==> src/rtl/tl_pkg.sv <==
// Shared constants for the traffic-light timer scheduler.
// Owner and mode encodings plus default interval lengths.
package tl_pkg;

  localparam logic OWN_HW = 1'b0;
  localparam logic OWN_CR = 1'b1;

  localparam logic MODE_LONG  = 1'b0;
  localparam logic MODE_SHORT = 1'b1;

  localparam int TL_T_LONG_DEF  = 25;
  localparam int TL_T_SHORT_DEF = 3;

endpackage

==> src/rtl/tl_down_counter.sv <==
// Loadable down-counter with zero flag; holds at zero unless loaded.
// Reset value is a parameter so the owner's first interval starts on reset.
module tl_down_counter #(
  parameter int              CNT_W   = 8,
  parameter logic [CNT_W-1:0] RST_VAL = '0
) (
  input  logic             clk,
  input  logic             rst,
  input  logic             load_i,
  input  logic [CNT_W-1:0] load_val_i,
  output logic [CNT_W-1:0] cnt_o,
  output logic             zero_o
);

  logic [CNT_W-1:0] cnt_q;
  logic [CNT_W-1:0] cnt_d;

  always_comb begin
    cnt_d = cnt_q;
    if (load_i)
      cnt_d = load_val_i;
    else if (cnt_q != '0)
      cnt_d = cnt_q - 1'b1;
  end

  always_ff @(posedge clk) begin
    if (rst) cnt_q <= RST_VAL;
    else     cnt_q <= cnt_d;
  end

  assign cnt_o  = cnt_q;
  assign zero_o = (cnt_q == '0);

endmodule

==> src/rtl/tl_timer_sched.sv <==
// Shared interval timer: grants the countdown to highway or country road.
// Optional input force_expire under `TL_FORCE_EXPIRE_EN.
module tl_timer_sched
  import tl_pkg::*;
#(
  parameter int CNT_W   = 8,
  parameter int T_LONG  = TL_T_LONG_DEF,
  parameter int T_SHORT = TL_T_SHORT_DEF
) (
  input  logic             clk,
  input  logic             rst,
  input  logic             hw_mode_count,
  input  logic             cr_mode_count,
  input  logic             cr_ena,
`ifdef TL_FORCE_EXPIRE_EN
  input  logic             force_expire,
`endif
  output logic             hw_time_out,
  output logic             cr_time_out,
  output logic             owner,
  output logic [CNT_W-1:0] remaining
);

  localparam logic [CNT_W-1:0] LONG_V  = CNT_W'(T_LONG - 1);
  localparam logic [CNT_W-1:0] SHORT_V = CNT_W'(T_SHORT - 1);

  logic owner_q, owner_d;
  logic hw_to_q, hw_to_d;
  logic cr_to_q, cr_to_d;
  logic cr_ena_q, hw_mode_q, cr_mode_q;
  logic load, zero, rise, force_w;
  logic [CNT_W-1:0] load_val, hw_len, cr_len;

`ifdef TL_FORCE_EXPIRE_EN
  assign force_w = force_expire;
`else
  assign force_w = 1'b0;
`endif

  assign hw_len = (hw_mode_count == MODE_LONG) ? LONG_V : SHORT_V;
  assign cr_len = (cr_mode_count == MODE_LONG) ? LONG_V : SHORT_V;
  assign rise   = cr_ena & ~cr_ena_q;

  always_comb begin
    owner_d  = owner_q;
    hw_to_d  = 1'b0;
    cr_to_d  = 1'b0;
    load     = 1'b0;
    load_val = hw_len;
    unique case (owner_q)
      OWN_HW: begin
        // force beats handoff, handoff beats natural expiry
        if (force_w || (zero && !rise)) begin
          hw_to_d = 1'b1;
          load    = 1'b1;
        end else if (rise) begin
          owner_d  = OWN_CR;
          load     = 1'b1;
          load_val = cr_len;
        end else if (hw_mode_count != hw_mode_q) begin
          load = 1'b1;
        end
      end
      OWN_CR: begin
        if (force_w || zero) begin
          cr_to_d = 1'b1;
          load    = 1'b1;
          if (cr_mode_count == MODE_SHORT) begin
            hw_to_d = 1'b1;
            owner_d = OWN_HW;
          end else begin
            load_val = cr_len;
          end
        end else if (cr_mode_count != cr_mode_q) begin
          load     = 1'b1;
          load_val = cr_len;
        end
      end
      default: ;
    endcase
  end

  tl_down_counter #(
    .CNT_W   (CNT_W),
    .RST_VAL (LONG_V)
  ) u_cnt (
    .clk        (clk),
    .rst        (rst),
    .load_i     (load),
    .load_val_i (load_val),
    .cnt_o      (remaining),
    .zero_o     (zero)
  );

  always_ff @(posedge clk) begin
    if (rst) begin
      owner_q   <= OWN_HW;
      hw_to_q   <= 1'b0;
      cr_to_q   <= 1'b0;
      cr_ena_q  <= 1'b0;
      hw_mode_q <= 1'b0;
      cr_mode_q <= 1'b0;
    end else begin
      owner_q   <= owner_d;
      hw_to_q   <= hw_to_d;
      cr_to_q   <= cr_to_d;
      cr_ena_q  <= cr_ena;
      hw_mode_q <= hw_mode_count;
      cr_mode_q <= cr_mode_count;
    end
  end

  assign owner       = owner_q;
  assign hw_time_out = hw_to_q;
  assign cr_time_out = cr_to_q;

endmodule

==> config.mk <==
export PLATFORM = asap7
export DESIGN_NAME = tl_timer_sched
export DESIGN_NICKNAME = d
export VERILOG_FILES = /design/src/rtl/tl_pkg.sv /design/src/rtl/tl_down_counter.sv /design/src/rtl/tl_timer_sched.sv
export SDC_FILE = /design/constraint.sdc
export NUM_CORES = 1
export LEC_CHECK = 0
export BUFFER_PORTS_ARGS = -buffer_cell BUFx4_ASAP7_75t_R
export CORE_MARGIN = 1
export CORE_UTILIZATION = 45
export CORNER = WC
export DETAILED_ROUTE_END_ITERATION = 8
export PLACE_DENSITY_LB_ADDON = 0.25
export RECOVER_POWER = 25
export SYNTH_ARGS = -nofsm -noshare
export SYNTH_HDL_FRONTEND = slang
export SYNTH_SLANG_ARGS = --single-unit
==> constraint.sdc <==
# times in ps, capacitances in fF
create_clock -name clk -period 430 [get_ports clk]
set_input_delay 107.5 -clock clk [delete_from_list [all_inputs] [get_ports clk]]
set_output_delay 107.5 -clock clk [all_outputs]
set_load 10 [all_outputs]
==> impl_metrics.py, run 1 <==
metrics = {
    "sta": {
        "worstMarginPinSlew_ps": 118,
        "skew_ps": 4.57,
        "relSlewSlack": 0.631,
        "timing.final.hold_violations": 0,
        "grt_setup_unrepaired": "false",
        "max_clock_freq_mhz": 2550,
        "period_needed_ps": 392,
        "report.final.slew_viol_count": 0,
        "setup_viol_count_final": 0,
        "period_share": 0.912,
        "finalSetupTns_ps": 0,
    },
    "synthesis": {
        "synth_common_cells": "14 x DFFHQNx1, 13 x INVx1, 6 x AND2x2, 6 x OA21x2, 5 x AND4x2",
        "netlist.area_leader.share": 0.399,
        "yosysWarningCount": 1,
        "ys_seq_area_frac": 0.399,
        "avgSynthCellArea_um2": 0.134,
        "net_count_synth": 81,
        "synthesis.instances": 76,
        "total_standard_cell_area_after_synthesis_um2": 10.2,
        "synth.lib_cells_used.distinct": 26,
        "synth.largest_area_cell": "DFFHQNx1",
        "synth_flop_cell": "DFFHQNx1",
        "post_synth_main_area_contributors": "DFFHQNx1 40%, OA21x2 6.0%, AND4x2 5.7%, INVx1 5.6%, AND2x2 5.1%",
        "asyncSetResetFlopFracSynth": 0,
        "ys_seq_elements": 14,
        "yosysMostFrequentCell": "DFFHQNx1",
    },
    "drt": {
        "ant_nets": 0,
        "m4_length_um": 14,
        "detailedRoute.firstIterationViolations": 20,
        "wirelength_um": 145,
        "wl_per_cell_um": 1.13,
        "drt_drc_violations_left": 0,
        "wirelength_m2_um": 52,
        "post_drt_via_cell_ratio": 4.90,
        "detailed_routed_wire_length_on_m3_um": 69,
        "firstDrtPassIters": 2,
        "routed-via-count": 627,
    },
    "min_path": {
        "holdPathStages": 2,
        "hold_class": "in2reg",
    },
    "worst_setup_path": {
        "required_ps": 323,
        "critPathKind": "reg2out",
        "worstSetupEndpointType": "output port",
        "reg2reg_depth": 4,
        "critical_path.cell_chain": "INVx3 > BUFx4",
        "crit_path_max_fanout": 8,
        "critical_path.slowest_cell": "DFFHQNx1",
        "type_of_origin_of_the_critical_path": "flop",
        "critPathMaxStageDelay_ps": 130,
        "crit_arrival_ps": 285,
    },
    "global_route": {
        "grt_usage": 0.0449,
        "grt_pass1_vias": 655,
        "grt_pass1_wl_um": 250,
        "grt-ovfl-total": 0,
        "grt_start_max_net_pins": 9,
    },
    "power": {
        "cellPowerDensity_mw_per_mm2": 6700,
        "leakage_uw": 0.173,
        "power.total_uw": 86.9,
        "vdd_drop_max_mv": 2.82,
    },
    "cts": {
        "clkTransAtPathRegs_ps": 40,
        "clockBufferDepth": 2,
        "cts_hold_buf": 0,
        "cts_root_buf": "BUFx2",
        "cts.htree.levels": 1,
        "post_cts.repair.setup_buffers": 0,
        "cts_tree": "built",
        "cts_resized": 0,
        "clock_sinks": 14,
        "clkLatencyLatePin_ps": 62,
        "numCtsBuffers": 3,
    },
    "final_layout": {
        "register_area_um2": 4.08,
        "multi_input_comb_area_um2": 5.39,
        "fill_cells": 124,
        "nets": 100,
        "layout-drive-gt1-share": 0.532,
        "area.growth.synth_to_final_pct": 27.0,
        "antenna_cells": 0,
    },
    "placed_design": {
        "dp_hpwl_um": 123,
        "port_bufs": 15,
        "place.gp.congestion": 0.482,
    },
    "die": {
        "floorplan.die_area_um2": 45.8,
        "fp.coreArea_um2": 21.6,
        "vert_die_dim_um": 6.77,
        "effective_utilization_at_floorplan": 0.474,
        "die_width_um": 6.77,
        "rows": 17,
        "design.portCount": 16,
    },
    "status": {
        "outcome": "complete, no violations",
    },
    "run": {
        "count_of_max_cap_constraint_violations": 0,
    },
}
-- flip-flops by register name, summed over array words and instances (netlist names) --
signal and cells:
owner 1, hw_mode_q 1, cr_ena_q 1, cr_mode_q 1, hw_time_out 1, u_cnt.cnt_o 8, cr_time_out 1
-- routing by layer --
| metal | GRT usage | part of all wire | vias up |
|---|---|---|---|
| M1 | - | - | 286 |
| M5 | 0.0276 | 0.055 | 0 |
| M4 | 0.0241 | 0.097 | 11 |
| M7 | 0 | 0 | - |
| M2 | 0.0794 | 0.36 | 304 |
| M6 | 0 | 0 | 0 |
| M3 | 0.0901 | 0.48 | 26 |
-- cells in the final DEF (no fill, tap or decap), drive strengths merged --
cell type   n
AND3        5
BUF        19
INV        14
AO221       1
AOI211      1
AND2        7
AOI21       2
NOR2        2
OR3         1
NAND2       4
DFFHQN     14
OR4         1
XOR2        3
OA211       2
OA21        6
AND4        6
OAI21       1
XNOR2       3
AO21        2
-- power breakdown --
part           internal, µW  switching [µW]
Sequential             33.8            3.47
Combinational          14.7            16.2
Clock                  8.87            9.73
-- worst max-delay path, delay by kind of cell (launching register included) --
family / cells / cell delay, ps
buf+inv: 2 / 91
flops: 1 / 130
-- area by class of cell --
class	instances	share of cell area
multi-input cells	47	0.416
flip-flops and latches	14	0.315
repair buffers	15	0.118
well taps	34	0.0764
inverters	14	0.0494
clock buffers	4	0.0258
-- path summary, 6_finish.rpt --
path,startpoint,end,slack [ps]
min reg2reg,u_cnt.cnt_o[7],u_cnt.cnt_o[7],96
max reg2reg,u_cnt.cnt_o[0],u_cnt.cnt_o[6],101
max,owner,owner,38
min,rst,owner,66
-- logic make-up after synthesis --
| family | share of synthesized area |
|---|---|
| AOI/OAI and AO/OA | 0.168 |
| xor gates and xnor gates | 0.0956 |
| buffers and inverters | 0.0713 |
| DFF | 0.399 |
| and+or+nand+nor | 0.265 |
-- through the flow --
step / setup slack [ps] / cells / hold WS [ps] / cell area, µm² / util
2_1_floorplan: 115 / 76 / 101 / 10.2 / -
3_5_place_dp: 69.4 / 124 / 98.9 / 12.7 / 0.587
5_1_grt: 27.8 / 128 / 64.2 / 13.0 / 0.602
3_3_place_gp: 72.2 / 124 / 95.6 / 12.7 / 0.587
4_1_cts: 36.2 / 128 / 64.7 / 13.0 / 0.602
6_report: 37.9 / 128 / 66.5 / 13.0 / 0.602
Note: power is estimated with default switching activity, not from simulation.
==> run 2, diff against run 1 <==
- CORE_UTILIZATION: 45 -> 53
==> impl_metrics.py, run 2 (synthesis results as in run 1) <==
metrics = {
    "drt": {
        "detailed_routed_wire_length_on_m3_um": 70,
        "post_drt_via_cell_ratio": 5.37,
        "wl_per_cell_um": 1.23,
        "drt_drc_violations_left": 0,
        "routed-via-count": 660,
        "m4_length_um": 10,
        "firstDrtPassIters": 2,
        "detailedRoute.firstIterationViolations": 8,
        "ant_nets": 0,
        "wirelength_m2_um": 65,
        "wirelength_um": 151,
    },
    "final_layout": {
        "layout-drive-gt1-share": 0.527,
        "postLayoutCoreUtil": 0.728,
        "design_area_um2": 12.7,
        "largest_register_ffs": 8,
        "antenna_cells": 0,
        "final_instance_count_excl_fillers": 123,
        "area.growth.synth_to_final_pct": 24.7,
        "fill_cells": 91,
        "final_common_cell": "BUFx4",
        "nets": 100,
        "layout.cells.most_common_list": "15 x BUFx4, 14 x DFFHQNx1, 13 x INVx1",
    },
    "sta": {
        "post_route_worst_hold_slack_ps": 69.3,
        "finalSetupTns_ps": 0,
        "setup_viol_count_final": 0,
        "timing.final.hold_violations": 0,
        "max_clock_freq_mhz": 2550,
        "grt_setup_unrepaired": "false",
        "period_needed_ps": 392,
        "skew_ps": 4.22,
        "period_share": 0.911,
        "report.final.slew_viol_count": 0,
        "worstMarginPinSlew_ps": 123,
        "relSlewSlack": 0.616,
    },
    "worst_setup_path": {
        "crit_path_max_fanout": 8,
        "required_ps": 323,
        "type_of_origin_of_the_critical_path": "flop",
        "critPathKind": "reg2out",
        "worstSetupEndpointType": "output port",
        "crit_arrival_ps": 284,
    },
    "die": {
        "floorplan.die_area_um2": 40.8,
        "vert_die_dim_um": 6.39,
        "design.portCount": 16,
        "rows": 15,
        "die_width_um": 6.39,
        "effective_utilization_at_floorplan": 0.584,
        "fp.coreArea_um2": 17.5,
    },
    "cts": {
        "clkLatencyLatePin_ps": 60,
        "cts_hold_buf": 0,
        "cts_tree": "built",
        "numCtsBuffers": 3,
        "clockBufferDepth": 2,
        "cts_root_buf": "BUFx2",
        "cts.htree.levels": 1,
        "clkTransAtPathRegs_ps": 36,
        "clock_sinks": 14,
        "cts_resized": 0,
        "post_cts.repair.setup_buffers": 0,
    },
    "placed_design": {
        "dp_cells": 120,
        "place.gp.congestion": 0.482,
        "port_bufs": 15,
        "dp_hpwl_um": 124,
        "placedInstanceArea_um2": 12.5,
    },
    "status": {
        "outcome": "complete, no violations",
    },
    "global_route": {
        "grt_pass1_wl_um": 261,
        "grt_start_max_net_pins": 9,
        "grt_pass1_vias": 645,
        "grt_usage": 0.0500,
        "grt-ovfl-total": 0,
    },
    "min_path": {
        "hold_class": "in2reg",
    },
    "power": {
        "cellPowerDensity_mw_per_mm2": 6510,
        "leakage_uw": 0.171,
        "vdd_drop_max_mv": 2.52,
    },
    "run": {
        "count_of_max_cap_constraint_violations": 0,
    },
}
[run 2: changes by cell type in the layout (fill, tap and decap cells not counted)]
cell / before / now
BUFx4f: 1 / 0
[run 2: worst paths after layout]
path	from	to	slack (ps)	cells past startpoint
setup / recovery	owner	owner	38	2
hold / removal	rst	owner	69	2
setup reg to reg	u_cnt.cnt_o[0]	u_cnt.cnt_o[6]	104	4
hold reg to reg	u_cnt.cnt_o[7]	u_cnt.cnt_o[7]	100	2
[run 2: per-layer routing]
layer | global-route usage | share of wire | vias up
M1 | - | - | 285
M2 | 0.108 | 0.43 | 333
M3 | 0.0931 | 0.46 | 31
M4 | 0.0214 | 0.066 | 11
M5 | 0.0240 | 0.040 | 0
M6 | 0 | 0 | 0
M7 | 0 | 0 | -
[run 2: worst max-delay path, cell delays in order (launching register included)]
cell,delay [ps]
DFFHQNx1,131
INVx3,29
BUFx4,62
[run 2: stage by stage]
| step | worst slack, ps | power [µW] |
|---|---|---|
| after floorplan | 115 | 63.4 |
| after global placement | 73.0 | 69.7 |
| after detailed placement | 68.7 | 69.9 |
| after CTS | 37.3 | 83.3 |
| after global routing | 26.7 | 85.4 |
| final | 38.1 | 83.0 |
[run 2: report_power, final]
group          leakage, µW  switching (µW)  internal, µW
registers           0.0390            3.53          33.9
logic                0.129            16.5          14.7
clock network      0.00283            8.67          5.61
[run 2: area by class of cell]
cell class | count | area (µm²) | share of cell area
multi-input cells | 47 | 5.39 | 0.423
flip-flops and latches | 14 | 4.08 | 0.320
repair buffers | 15 | 1.53 | 0.120
well taps | 30 | 0.875 | 0.0686
inverters | 14 | 0.642 | 0.0503
clock buffers | 3 | 0.219 | 0.0172
